<file path="config.mk">
export PLATFORM = ihp-sg13g2
export DESIGN_NAME = lcd_fb_arbiter
export DESIGN_NICKNAME = d
export VERILOG_FILES = /design/src/rtl/lcd_fb_arbiter.sv
export SDC_FILE = /design/constraint.sdc
export NUM_CORES = 1
export LEC_CHECK = 0
export ABC_CLOCK_PERIOD_IN_PS = 2500
export BUFFER_PORTS_ARGS = -buffer_cell sg13g2_buf_4
export CELL_PAD_IN_SITES_DETAIL_PLACEMENT = 1
export CELL_PAD_IN_SITES_GLOBAL_PLACEMENT = 2
export CORE_ASPECT_RATIO = 1.1
export CORE_MARGIN = 20
export CORE_UTILIZATION = 34
export DETAILED_ROUTE_END_ITERATION = 8
export MAX_ROUTING_LAYER = Metal4
export PLACE_DENSITY = 0.87
export SYNTH_ARGS = -nofsm -noshare
export SYNTH_HDL_FRONTEND = slang
export SYNTH_SLANG_ARGS = --single-unit
</file>
<file path="constraint.sdc">
create_clock -name i_clk -period 2.5 [get_ports i_clk]
set_input_delay 0.25 -clock i_clk [delete_from_list [all_inputs] [get_ports i_clk]]
set_output_delay 0.25 -clock i_clk [all_outputs]
set_load 0.005 [all_outputs]
</file>
<file path="src/rtl/lcd_fb_arbiter.sv">
// lcd_fb_arbiter
//   Shares one single-port synchronous RGB565 frame-buffer RAM between the spi_lcd scan reader
//   (no handshake, re-fetched whenever its pixel address changes) and a req/ack draw client.
//   Contention between the two sides alternates so that neither starves.
// Ports
//   i_clk, i_rst                    clock, asynchronous active-high reset
//   i_lcd_addr_x/y, o_lcd_data      scan pixel address in, registered pixel out
//   i_drw_req/we/x/y/wdata          draw request (level, operands held until ack)
//   o_drw_ack, o_drw_oob            one-cycle accept pulse, out-of-range flag with it
//   o_drw_rvalid, o_drw_rdata       read-data pulse, read data held until the next read
//   o_mem_en/we/addr/wdata          RAM control (combinational from state)
//   i_mem_rdata                     RAM read data, valid the cycle after a read
module lcd_fb_arbiter #(
  parameter int unsigned LCD_W  = 132,
  parameter int unsigned LCD_H  = 162,
  parameter int unsigned ADDR_W = 15
) (
  input  logic              i_clk,
  input  logic              i_rst,
  input  logic [7:0]        i_lcd_addr_x,
  input  logic [7:0]        i_lcd_addr_y,
  output logic [15:0]       o_lcd_data,
  input  logic              i_drw_req,
  input  logic              i_drw_we,
  input  logic [7:0]        i_drw_x,
  input  logic [7:0]        i_drw_y,
  input  logic [15:0]       i_drw_wdata,
  output logic              o_drw_ack,
  output logic              o_drw_oob,
  output logic              o_drw_rvalid,
  output logic [15:0]       o_drw_rdata,
  output logic              o_mem_en,
  output logic              o_mem_we,
  output logic [ADDR_W-1:0] o_mem_addr,
  output logic [15:0]       o_mem_wdata,
  input  logic [15:0]       i_mem_rdata
);

  // 8-bit x/y with a width of at most 256 always fits in 16 bits, so the scan address is kept
  // untruncated for change detection.
  localparam int unsigned LinW = 16;

  typedef enum logic [2:0] {StIdle, StLcdRd, StLcdCap, StDrwOp, StDrwCap} state_e;

  state_e            r_state, w_state_d;
  logic [LinW-1:0]   r_lcd_q, r_seen_addr;
  logic              r_lcd_inr, r_seen_inr, r_seen_vld;
  logic              r_last_drw;
  logic              r_drw_inr;

  logic [LinW-1:0]   w_lcd_lin;
  logic              w_lcd_inr, w_lcd_pend;
  logic [ADDR_W-1:0] w_drw_addr;
  logic              w_drw_inr;

  assign w_lcd_lin  = LinW'(i_lcd_addr_y) * LinW'(LCD_W) + LinW'(i_lcd_addr_x);
  assign w_lcd_inr  = (32'(i_lcd_addr_x) < LCD_W) && (32'(i_lcd_addr_y) < LCD_H);
  // A change of in-range status alone also forces a refetch (address aliasing beyond the edge).
  assign w_lcd_pend = !r_seen_vld || (w_lcd_lin != r_seen_addr) || (w_lcd_inr != r_seen_inr);

  assign w_drw_addr = ADDR_W'(i_drw_y) * ADDR_W'(LCD_W) + ADDR_W'(i_drw_x);
  assign w_drw_inr  = (32'(i_drw_x) < LCD_W) && (32'(i_drw_y) < LCD_H);

  always_comb begin
    w_state_d   = r_state;
    o_mem_en    = 1'b0;
    o_mem_we    = 1'b0;
    o_mem_addr  = '0;
    o_mem_wdata = '0;
    o_drw_ack   = 1'b0;
    o_drw_oob   = 1'b0;
    unique case (r_state)
      StIdle: begin
        if (w_lcd_pend && i_drw_req) begin
          w_state_d = r_last_drw ? StLcdRd : StDrwOp;
        end else if (w_lcd_pend) begin
          w_state_d = StLcdRd;
        end else if (i_drw_req) begin
          w_state_d = StDrwOp;
        end
      end
      StLcdRd: begin
        if (r_lcd_inr) begin
          o_mem_en   = 1'b1;
          o_mem_addr = r_lcd_q[ADDR_W-1:0];
        end
        w_state_d = StLcdCap;
      end
      StLcdCap: w_state_d = StIdle;
      StDrwOp: begin
        o_drw_ack = 1'b1;
        if (w_drw_inr) begin
          o_mem_en    = 1'b1;
          o_mem_we    = i_drw_we;
          o_mem_addr  = w_drw_addr;
          o_mem_wdata = i_drw_wdata;
        end else begin
          o_drw_oob = 1'b1;
        end
        w_state_d = i_drw_we ? StIdle : StDrwCap;
      end
      StDrwCap: w_state_d = StIdle;
      default:  w_state_d = StIdle;
    endcase
  end

  always_ff @(posedge i_clk or posedge i_rst) begin
    if (i_rst) begin
      r_state      <= StIdle;
      r_lcd_q      <= '0;
      r_lcd_inr    <= 1'b0;
      r_seen_addr  <= '0;
      r_seen_inr   <= 1'b0;
      r_seen_vld   <= 1'b0;
      r_last_drw   <= 1'b0;
      r_drw_inr    <= 1'b0;
      o_lcd_data   <= '0;
      o_drw_rdata  <= '0;
      o_drw_rvalid <= 1'b0;
    end else begin
      r_state      <= w_state_d;
      o_drw_rvalid <= (r_state == StDrwCap);
      // Scan address is captured on the way into StLcdRd so the RAM address is registered.
      if (r_state == StIdle) begin
        r_lcd_q   <= w_lcd_lin;
        r_lcd_inr <= w_lcd_inr;
      end
      if (r_state == StLcdCap) begin
        o_lcd_data  <= r_lcd_inr ? i_mem_rdata : 16'h0000;
        r_seen_addr <= r_lcd_q;
        r_seen_inr  <= r_lcd_inr;
        r_seen_vld  <= 1'b1;
        r_last_drw  <= 1'b0;
      end
      if (r_state == StDrwOp) begin
        r_last_drw <= 1'b1;
        r_drw_inr  <= w_drw_inr;
      end
      if (r_state == StDrwCap) begin
        o_drw_rdata <= r_drw_inr ? i_mem_rdata : 16'h0000;
      end
    end
  end

endmodule

</file>
; ---- Word level (Yosys, flattened, before mapping)
; Cells that the tools add are included.
[classes]
n_reduce_logical = 8
n_mux = 23
multipliers = 2
n_eq_ne = 7
magnitude_cmp = 4
addsub = 2
[op_table]
columns = cell, count
row1 = 2-to-1 mux 16 bit, 4
row2 = < comparator 8 bit (second input constant), 4
row3 = 2-to-1 mux 15 bit, 2
row4 = case mux 15 bit (2 select lines), 1
row5 = adder 16 x 8 -> 16 bit, 1
row6 = != test 16 bit, 1
row7 = adder 15 x 8 -> 15 bit, 1
row8 = multiplier 8 x 6 -> 14 bit (second input constant), 1
row9 = multiplier 8 x 6 -> 13 bit (second input constant), 1
row10 = 2-to-1 mux 3 bit, 4
row11 = 2-to-1 mux 1 bit, 9
row12 = case mux 3 bit (3 select lines), 1
row13 = == test 3 x 2 -> 1 bit (second input constant), 2
row14 = != test 4 bit (second input constant), 1
row15 = == test 3 x 1 -> 1 bit (second input constant), 1
row16 = == test 3 bit (second input constant), 1
row17 = logical AND 1 bit, 3
row18 = logical NOT 3 bit, 1
row19 = logical OR 1 bit, 2
row20 = 2-to-1 mux 2 bit, 1
row21 = case mux 1 bit (2 select lines), 1
row22 = nonzero test 2 bit, 1
row23 = logical NOT 1 bit, 1
row24 = != test 1 bit, 1
[totals]
ff_bits = 73
output_inout_bits = 68
input_bits = 68
wordCells = 57

; ---- Longest topological paths before layout
; Gate-level depths: netlist of the first run.
[logic_depth]
word_depth = 8
depth_mapped = 13
ltp_nobuf = 10

; ---- Least setup slack after synthesis of the first run
; No wires, ideal clock.
[synth_timing]
path_type = in2out
from = in i_drw_y[0]
to = out o_mem_addr[11]
cell_stages = 11
path_slack_ps = 659
required_time_ps = 2250
arrival_time_ps = 1591
cell_sequence = buf_4 a21o_1 and3_1 nor4_1 nor3_1 a22oi_1 nand2_2 nand4_1 nand4_1 xnor2_1 o21ai_1
[synth_between]
elab_chain_len = 4
[synth_lines]
columns = element, line_no
row1 = from (decl), 26  ; input logic [7:0] i_drw_y,
row2 = multiplier 8 x 6 -> 13 bit or < comparator 8 bit (tied branches), "61, 62"
row3 = adder 15 x 8 -> 15 bit or logical AND 1 bit (tied branches), "61, 62"
row4 = 2-to-1 mux 15 bit *, 92  ; if (w_drw_inr) begin
row5 = case mux 15 bit (2 select lines) *, 72  ; unique case (r_state)
row6 = to (decl), 34  ; output logic [ADDR_W-1:0] o_mem_addr,
; Every way passes the cells marked *; elsewhere a longest branch is shown, timed or not.

; ---- Final worst setup path of the first run
; Same ends and word-level chain as after synthesis.

==> results.md, run 1 <==
- Setup TNS: 0 ns
- CP arrival: 1.98 ns
- Cell-internal power: 4.145 mW
- Sw Share: 25.68%
- Worst-Skew Late Latency: 0.29 ns
- Area delta synth->final: 30.39%
- Crit path capture type: output port
- Final Max Tran Viols: 0
- Distinct cells, synth: 36
- Run status: complete, but fails checks
- Max_cap viols: 0
- Violated checks: max-fanout violations
- Delay of the slowest critical-path stage: 0.25 ns
- Port buffer count: 135
- Largest family of logic cells by synthesized area: simple AND/OR/NAND/NOR gates
- Total power: 5.578 mW
- Initial drt markers: 227
- GRT overflow: 0
- RSZ-0062 raised after global routing: no
- Clock slew at reported path FFs: 0.03 ns
- Post-synth top area cell: dfrbpq_1
- Combinational Power Share: 29.2%
- Compound-cell area share of the yosys netlist: 14.13%
- IO Count: 136
- Worst path required time: 2.25 ns
- Vias in the first global route: 4950
- ANT nets after route: 0
- Syn Nets: 666
- DP Wirelength: 18.67 mm
- Maximum VDD drop: 6.397 mV
- Starting Density: 35.31%
- Setup bufs post-CTS: 0
- Total track usage: 10.30%
- Synth top area cells: dfrbpq_1 41%, o21ai_1 7.5%, xnor2_1 6.3%, nand3_1 4.7%, mux2_1 4.3%
- DRC violation count after routing: 0
- Tapcells: 0
- Slowest cell on the critical path: nand4_1
- Post-CTS Resized: 0
- Max Freq: 448.3 MHz
- Simple-Gate Fraction of Synth Area: 22.13%
- CTS root buffer: buf_8
- Vias per cell: 6.017
- GPL Wtd Cong: 0.6321
- Mapped cell area: 8789 um2
- Layout Skew: 0.007870 ns
- Initial antenna violation count: 0
- Drt pass-1 iters: 6
- Rel. slew slack: 81.11%
- Syn_area_per_cell: 14.70 um2
- Synth Flop Type: dfrbpq_1
- Clock sinks: 73
- Area of the core: 24890 um2
- Clock Tree Buf Depth: 2
- H-tree Lvls: 4
- Die Y-Extent: 208.6 um
- CP Max Fanout: 7
- Worst slew pin tran: 0.4737 ns
- Final count of hold timing violations: 0
- Nets: 825
- Storage cell area: 3576 um2
- Startpoint types: primary input
- Die Span X: 193.3 um
- Pins over their fanout limit: 1
- Pwr Density: 486.8 nW/um2
- Worst Hold Path Cells: 2
- First-pass GRT wire length: 34.48 mm
- Setup violations, final: 0
- Post-route minimum period: 2.231 ns
- Post-DR wirelength/cell: 29.73 um
- Synth Warn #: 1
- CTS tree: built
- Top cell type's share of synthesized area: 40.69%
- Fill cells: 1726
- Via count: 4585
- Hold-fix buffers, CTS: 0
- Clk pwr share: 24.6%
- Flop pwr share: 46.2%
- Reg2Reg Depth: 10
- Seq/Total Area, Yosys: 40.69%
- Type of the most critical hold path: primary input to flop
- Core Rows: 43
- Most frequent cells in the layout: 135 x buf_4, 73 x o21ai_1, 73 x dfrbpq_1
- Critical path cell sequence: buf_4 > a21o_1 > and3_1 > nor4_1 > nor3_1 > a22oi_1 > nand2_2 > nand4_1 > nand4_1 > xnor2_1 > o21ai_1 > buf_4
- Multi-input gate area: 4434 um2
- Switching Power: 1.432 mW
- Antenna Diode Count: 0
- Largest net degree at the start of global routing: 17
- Synth Instances: 598
- Drt total wl: 22.65 mm
- CP Class: primary input to output port
- Crit share post-route: 89.23%
- TritonCTS Buffers: 17
- FF+latch count, synth: 73
- P_leak: 855.7 nW
- Commonest non-fill, non-tap cell in the layout: buf_4
- Share of synthesized area spent on multiplexers: 4.769%
- Xor/xnor share of the synthesized area: 9.414%
- Share of cells above drive strength 1: 21.00%
- Die area: 40330 um2
-- flip-flops by register name (all words and copies together) (netlist names) --
signal	flops
r_lcd_inr	1
r_state	3
r_seen_inr	1
o_lcd_data	16
r_seen_vld	1
r_seen_addr	16
r_lcd_q	16
r_drw_inr	1
r_last_drw	1
o_drw_rvalid	1
o_drw_rdata	16
-- per-stage QoR --
| stage | area [um2] | hold WS (ns) | setup slack, ns | cells | util [%] |
|---|---|---|---|---|---|
| final | 11460 | 0.09277 | 0.2693 | 762 | 46.05 |
| after global placement | 10670 | 0.2734 | 0.2739 | 738 | 42.88 |
| after detailed placement | 10670 | 0.2867 | 0.1771 | 738 | 42.88 |
| after CTS | 11460 | 0.07724 | 0.2714 | 762 | 46.05 |
| after global routing | 11460 | 0.07037 | 0.1069 | 762 | 46.05 |
| after floorplan | 8789 | 0.2625 | 0.6591 | 598 | - |
-- cells in the mapped netlist (all sizes together), types with 5 or more instances --
library cell,n
dfrbpq,73
a21oi,16
inv,59
a22oi,19
nor2b,8
and3,5
buf,47
nand3,46
nand2,49
xnor2,38
o21ai,73
nor4,7
a21o,13
and2,27
or2,11
nor3,12
mux2,21
xor2,19
nand2b,9
nor2,20
nand4,9
-- power groups by stage --
stage	Clock [mW]	Combinational (mW)	Sequential (mW)
2_1_floorplan	0	0.945	2.49
3_3_place_gp	0	1.59	2.58
3_5_place_dp	0	1.64	2.59
4_1_cts	1.39	1.66	2.58
5_1_grt	1.44	1.81	2.62
6_report	1.37	1.63	2.57
-- critical path, delay by kind of cell --
family | cells | cell delay [ns]
AND/OR/NAND/NOR | 6 | 0.99
AO/OA/AOI/OAI | 3 | 0.39
buffers and inverters | 2 | 0.20
XOR/XNOR | 1 | 0.15
-- cell families after synthesis --
kind of cell	after synthesis
mux	22
compound gates	125
flops	73
xor+xnor	57
buf+inv	106
simple gates	215
-- path summary, 6_finish.rpt --
| check | startpoint | endpoint | slack [ns] |
|---|---|---|---|
| worst min-delay path | i_drw_we | r_state[2]$_DFFE_PP0P_ | 0.09 |
| max in group asynchronous | i_rst | o_lcd_data[10]$_DFFE_PP0P_ | 1.49 |
| min in group asynchronous | i_rst | r_seen_inr$_DFFE_PP0P_ | 0.27 |
| worst max register to register | r_state[2]$_DFFE_PP0P_ | r_state[1]$_DFFE_PP0P_ | 0.63 |
| worst max-delay path | i_drw_y[0] | o_mem_addr[11] | 0.27 |
| worst min register to register | r_lcd_q[15]$_DFFE_PP0P_ | r_lcd_q[15]$_DFFE_PP0P_ | 0.29 |
-- cell type report --
class,count,share of cell area (%)
repair buffers,187,20.42
inverters,59,2.802
clock buffers,17,6.539
clock inverters,7,0.3325
flip-flops and latches,73,31.21
multi-input cells,419,38.70
-- per-layer routing --
layer   GRT usage [%]  up-vias  wire (um)
Metal4         0.1340        0        317
Metal3          10.86       58       9274
Metal5              -        -          0
Metal2          19.74     2131      13060
Metal1              -     2396          -
Power figures use the tool's default switching activity.
==> inputs of run 2 (changes only) <==
--- a/config.mk
+++ b/config.mk
@@ -7,14 +7,16 @@
 export LEC_CHECK = 0
 export ABC_CLOCK_PERIOD_IN_PS = 2500
 export BUFFER_PORTS_ARGS = -buffer_cell sg13g2_buf_4
-export CELL_PAD_IN_SITES_DETAIL_PLACEMENT = 1
-export CELL_PAD_IN_SITES_GLOBAL_PLACEMENT = 2
+export CAP_MARGIN = 20
+export CELL_PAD_IN_SITES_DETAIL_PLACEMENT = 0
+export CELL_PAD_IN_SITES_GLOBAL_PLACEMENT = 1
 export CORE_ASPECT_RATIO = 1.1
 export CORE_MARGIN = 20
-export CORE_UTILIZATION = 34
+export CORE_UTILIZATION = 42
 export DETAILED_ROUTE_END_ITERATION = 8
 export MAX_ROUTING_LAYER = Metal4
 export PLACE_DENSITY = 0.87
+export REMOVE_ABC_BUFFERS = 1
 export SYNTH_ARGS = -nofsm -noshare
 export SYNTH_HDL_FRONTEND = slang
 export SYNTH_SLANG_ARGS = --single-unit
==> results.md, run 2 (synthesis gave the netlist of run 1 again) <==
- Via count: 4661 (+1.7%)
- Die area: 34110 um2 (-15%)
- DP Wirelength: 17.21 mm (-7.9%)
- Nets: 828 (+0.36%)
- Hold-fix buffers, CTS: 0 (unchanged)
- Core Rows: 39 (-9.3%)
- Crit share post-route: 91.86% (+2.6 points)
- H-tree Lvls: 4 (unchanged)
- Rel. slew slack: 80.25% (-0.86 points)
- Starting Density: 43.28% (+8.0 points)
- Crit path from: i_drw_y[2]
- Worst-Skew Late Latency: 0.29 ns (about the same)
- Sw Share: 25.48% (-0.20 points)
- Layout Skew: 0.006723 ns (-0.001147 ns)
- Total track usage: 11.38% (+1.1 points)
- Max Freq: 435.4 MHz (-2.9%)
- Die Y-Extent: 191.7 um (-8.1%)
- Startpoint types: primary input
- Post-CTS Resized: 0 (unchanged)
- Clock slew at reported path FFs: 0.03 ns (about the same)
- Max_cap viols: 0 (unchanged)
- Total power: 5.563 mW (-0.27%)
- P_leak: 633.1 nW (-26%)
- Pins over their fanout limit: 1 (unchanged)
- Flop pwr share: 46.3% (about the same)
- Switching Power: 1.417 mW (-1.1%)
- Reg2reg setup slack: 0.76 ns (+0.13 ns)
- Maximum VDD drop: 7.438 mV (+16%)
- CP Class: primary input to output port
- Setup violations, final: 0 (unchanged)
- First-pass GRT wire length: 32.04 mm (-7.1%)
- Clock sinks: 73 (unchanged)
- Clk pwr share: 24.6% (about the same)
- Clock Tree Buf Depth: 2 (unchanged)
- TritonCTS Buffers: 17 (unchanged)
- GRT overflow: 0 (unchanged)
- Initial drt markers: 208 (-8.4%)
- Pwr Density: 484.3 nW/um2 (-0.51%)
- Run status: complete, but fails checks
- Die Span X: 177.9 um (-8.0%)
- Post-route cell area: 11490 um2 (+0.24%)
- Worst path required time: 2.25 ns (about the same)
- IO Count: 136 (unchanged)
- Crit path capture type: output port
- Post-route minimum period: 2.297 ns (+0.06579 ns)
- Setup bufs post-CTS: 0 (unchanged)
- Area of the core: 20310 um2 (-18%)
- Tapcells: 0 (unchanged)
- Drt total wl: 20.93 mm (-7.6%)
- Vias in the first global route: 4716 (-4.7%)
- Type of the most critical hold path: primary input to flop
- Placed Instances: 740 (+0.27%)
- Worst slew pin tran: 0.4952 ns (+0.02152 ns)
- Fill cells: 1146 (-34%)
- CP arrival: 2.05 ns (+0.07 ns)
- Share of cells above drive strength 1: 20.92% (-0.082 points)
- CTS tree: built
- Setup TNS: 0 ns (unchanged)
- Reg2reg end: r_state[1]$_DFFE_PP0P_
- Area delta synth->final: 30.70%
- DRC violation count after routing: 0 (unchanged)
- GPL Wtd Cong: 0.6348 (+0.43%)
- CTS root buffer: buf_8
- Commonest non-fill, non-tap cell in the layout: buf_4
- Combinational Power Share: 29.1% (about the same)
- Worst hold slack: 0.09237 ns (-0.0004000 ns)
- ANT nets after route: 0 (unchanged)
- Violated checks: max-fanout violations
- Cell-internal power: 4.145 mW (about the same)
- Initial antenna violation count: 0 (unchanged)
- Most frequent cells in the layout: 136 x buf_4, 73 x o21ai_1, 73 x dfrbpq_1
- Placed cell areas: 10690 um2 (+0.12%)
- Drt pass-1 iters: 4 (-2)
- Final cell count without fillers: 765 (+0.39%)
- Antenna Diode Count: 0 (unchanged)
- Vias per cell: 6.093 (+1.3%)
- CP Max Fanout: 8 (+1)
- Final count of hold timing violations: 0 (unchanged)
- Largest net degree at the start of global routing: 17 (unchanged)
- Reg2Reg Depth: 10 (unchanged)
- RSZ-0062 raised after global routing: no
- Post-DR wirelength/cell: 27.36 um (-8.0%)
- Crit path capture: o_mem_addr[11]
- Port buffer count: 135 (unchanged)
- Worst reg2reg startpoint: r_state[2]$_DFFE_PP0P_
- Final Max Tran Viols: 0 (unchanged)
-- run 2: layer usage --
layer   track usage, %  wire length (um)  vias up
Metal1               -                 -     2405
Metal5               -                 0        -
Metal2           20.96             11410     2136
Metal4         0.09302               514        0
Metal3           12.69              9005      120
-- run 2: layout make-up --
| cell class | count | area (um2) | area share, % |
|---|---|---|---|
| Clock buffer | 17 | 749.3 | 6.523 |
| Clock inverter | 7 | 38.10 | 0.3317 |
| Inverter | 59 | 321.1 | 2.796 |
| Sequential cell | 73 | 3576 | 31.13 |
| Timing Repair Buffer | 190 | 2368 | 20.61 |
| Multi-Input combinational cell | 419 | 4434 | 38.60 |
-- run 2: worst min-delay path by stage --
stage                             from  depth (start not counted)                 endpoint  slack, ns
2_1_floorplan  r_lcd_q[15]$_DFFE_PP0P_                          2  r_lcd_q[15]$_DFFE_PP0P_       0.26
3_3_place_gp   r_lcd_q[15]$_DFFE_PP0P_                          2  r_lcd_q[15]$_DFFE_PP0P_       0.27
3_5_place_dp   r_lcd_q[15]$_DFFE_PP0P_                          2  r_lcd_q[15]$_DFFE_PP0P_       0.28
4_1_cts                       i_drw_we                          2   r_state[2]$_DFFE_PP0P_       0.08
5_1_grt                       i_drw_we                          2   r_state[2]$_DFFE_PP0P_       0.07
6_report                      i_drw_we                          2   r_state[2]$_DFFE_PP0P_       0.09
-- run 2: power by group through the flow --
stage               Sequential [mW]  Clock, mW  Combinational (mW)
finish                         2.58       1.37                1.62
global placement               2.58          0                1.58
floorplan                      2.52          0               0.863
global route                   2.63       1.43                1.79
CTS                            2.59       1.38                1.63
detailed placement             2.59          0                1.61
-- run 2: stage by stage --
stage	utilization, %	setup WS, ns
2_1_floorplan	-	0.4618
3_3_place_gp	52.61	0.3041
3_5_place_dp	52.61	0.1444
4_1_cts	56.49	0.1415
5_1_grt	56.56	0.05974
6_report	56.56	0.2035
-- run 2: worst max-delay path, stage by stage --
cell	delay, ns
buf_4	0.06
buf_1	0.14
nand2_1	0.08
nand2_1	0.07
nor4_1	0.24
nor3_1	0.18
a22oi_1	0.18
nand3b_1	0.16
o21ai_1	0.10
nand4_1	0.13
buf_4	0.12
xnor2_1	0.10
o21ai_1	0.12
buf_4	0.12
==> inputs of run 3 (changes only) <==
--- a/config.mk
+++ b/config.mk
@@ -15,7 +15,7 @@
 export CORE_UTILIZATION = 42
 export DETAILED_ROUTE_END_ITERATION = 8
 export MAX_ROUTING_LAYER = Metal4
-export PLACE_DENSITY = 0.87
+export PLACE_DENSITY_LB_ADDON = 0.1
 export REMOVE_ABC_BUFFERS = 1
 export SYNTH_ARGS = -nofsm -noshare
 export SYNTH_HDL_FRONTEND = slang
==> results.md, run 3 (synthesis gave the netlist of run 1 again) <==
- Run status: complete, but fails checks
- Violated checks: max-fanout violations
- Crit path capture type: output port
- Maximum VDD drop: 10.97 mV (+47%)
- Commonest non-fill, non-tap cell in the layout: buf_4
- Metal3 usage: 12.18% (-0.51 points)
- Sw Share: 25.03% (-0.44 points)
- CTS tree: built
- H-tree Lvls: 4 (unchanged)
- Layout Skew: 0.01573 ns (+0.009006 ns)
- Total track usage: 11.28% (-0.097 points)
- Final count of hold timing violations: 0 (unchanged)
- Area delta synth->final: 30.39%
- Vias in the first global route: 4728 (+0.25%)
- Final cell count without fillers: 762 (-0.39%)
- Startpoint types: primary input
- Fill cells: 1121 (-2.2%)
- Clock Tree Buf Depth: 2 (unchanged)
- Initial drt markers: 277 (+33%)
- Vias per cell: 5.980 (-1.8%)
- Worst slew pin tran: 0.4933 ns (-0.001887 ns)
- Via count: 4557 (-2.2%)
- RSZ-0062 raised after global routing: no
- Largest net degree at the start of global routing: 17 (unchanged)
- TritonCTS Buffers: 17 (unchanged)
- Setup ws final: 0.2462 ns (+0.04270 ns)
- Final Max Tran Viols: 0 (unchanged)
- Antenna Diode Count: 0 (unchanged)
- Port buffer count: 135 (unchanged)
- CP arrival: 2.00 ns (-0.05 ns)
- Type of the most critical hold path: primary input to flop
- Die area: 34110 um2 (unchanged)
- Worst-Skew Late Latency: 0.30 ns (about the same)
- Nets: 825 (-0.36%)
- DRC violation count after routing: 0 (unchanged)
- ANT nets after route: 0 (unchanged)
- Setup TNS: 0 ns (unchanged)
- Starting Density: 43.28% (unchanged)
- Placed Instances: 738 (-0.27%)
- Post-DR wirelength/cell: 26.83 um (-1.9%)
- Max_cap viols: 0 (unchanged)
- GR Util Metal2: 21.40% (+0.44 points)
- Area of the core: 20310 um2 (unchanged)
- Metal4 usage: 0% (-0.093 points)
- First-pass GRT wire length: 31.62 mm (-1.3%)
- Drt total wl: 20.44 mm (-2.3%)
- Clock sinks: 73 (unchanged)
- Share of cells above drive strength 1: 21.00% (+0.082 points)
- Core Rows: 39 (unchanged)
- IO Count: 136 (unchanged)
- P_leak: 640.1 nW (+1.1%)
- Setup violations, final: 0 (unchanged)
- Drt pass-1 iters: 4 (unchanged)
- Tapcells: 0 (unchanged)
- Placed cell areas: 10670 um2 (-0.12%)
- Die Y-Extent: 191.7 um (unchanged)
- Crit share post-route: 90.15% (-1.7 points)
- Most frequent cells in the layout: 135 x buf_4, 73 x o21ai_1, 73 x dfrbpq_1
- Flop pwr share: 46.6% (+0.3 points)
- Clk pwr share: 24.8% (+0.2 points)
- Setup bufs post-CTS: 0 (unchanged)
- Clock slew at reported path FFs: 0.03 ns (about the same)
- Switching Power: 1.383 mW (-2.4%)
- Pre-CTS setup slack: 0.2693 ns (+0.1249 ns)
- GPL Wtd Cong: 0.6101 (-3.9%)
- DP Wirelength: 16.92 mm (-1.7%)
- Max Freq: 443.7 MHz (+1.9%)
- CTS root buffer: buf_8
- GR peak layer: Metal2
- CP Class: primary input to output port
- Rel. slew slack: 80.32% (about the same)
- Initial antenna violation count: 0 (unchanged)
- Pwr Density: 482.1 nW/um2 (-0.44%)
- Worst path required time: 2.25 ns (about the same)
- CP Max Fanout: 5 (-3)
- Post-route minimum period: 2.254 ns (-0.04270 ns)
- Hold-fix buffers, CTS: 0 (unchanged)
- Worst hold slack: 0.08015 ns (-0.01222 ns)
- Cell-internal power: 4.141 mW (about the same)
- Post-CTS Resized: 0 (unchanged)
- Combinational Power Share: 28.6% (-0.5 points)
- GRT overflow: 0 (unchanged)
- Post-route cell area: 11460 um2 (-0.24%)
- Pins over their fanout limit: 1 (unchanged)
- Die Span X: 177.9 um (unchanged)
## run 3: worst max-delay path, stage by stage
cell     delay, ns
buf_4         0.07
a21o_1        0.13
and3_1        0.11
nor4_1        0.23
nor3_1        0.17
a22oi_1       0.15
nand2_2       0.12
nand4_1       0.09
nand4_1       0.26
xnor2_1       0.15
o21ai_1       0.13
buf_4         0.13
## run 3: worst paths after layout
path | slack [ns] | endpoint | start | depth (start not counted)
worst max-delay path | 0.25 | o_mem_addr[11] | i_drw_x[2] | 12
max in group asynchronous | 1.55 | o_drw_rdata[8]$_DFFE_PP0P_ | i_rst | 5
worst max register to register | 0.62 | r_state[1]$_DFFE_PP0P_ | r_state[2]$_DFFE_PP0P_ | 10
min in group asynchronous | 0.25 | o_drw_rdata[12]$_DFFE_PP0P_ | i_rst | 2
worst min register to register | 0.29 | r_lcd_q[15]$_DFFE_PP0P_ | r_lcd_q[15]$_DFFE_PP0P_ | 2
worst min-delay path | 0.08 | r_state[2]$_DFFE_PP0P_ | i_drw_we | 2
## run 3: per-layer routing
| layer | wire length [um] | up-vias |
|---|---|---|
| Metal1 | - | 2388 |
| Metal2 | 11460 | 2112 |
| Metal3 | 8749 | 57 |
| Metal4 | 233 | 0 |
| Metal5 | 0 | - |
## run 3: cell type report
class | instances | area [um2] | share of cell area (%)
Multi-Input combinational cell | 419 | 4434 | 38.70
Sequential cell | 73 | 3576 | 31.21
Clock inverter | 7 | 38.10 | 0.3325
Inverter | 59 | 321.1 | 2.802
Timing Repair Buffer | 187 | 2341 | 20.42
Clock buffer | 17 | 749.3 | 6.539
## run 3: power groups by stage
stage	logic [mW]	registers, mW	clock network [mW]
after global routing	1.75	2.62	1.44
after global placement	1.57	2.58	0
after floorplan	0.863	2.52	0
final	1.58	2.57	1.37
after detailed placement	1.59	2.59	0
after CTS	1.60	2.58	1.39
## run 3: stage by stage
stage	utilization, %	power [mW]
2_1_floorplan	-	3.384
3_3_place_gp	52.55	4.153
3_5_place_dp	52.55	4.181
4_1_cts	56.43	5.568
5_1_grt	56.43	5.810
6_report	56.43	5.525
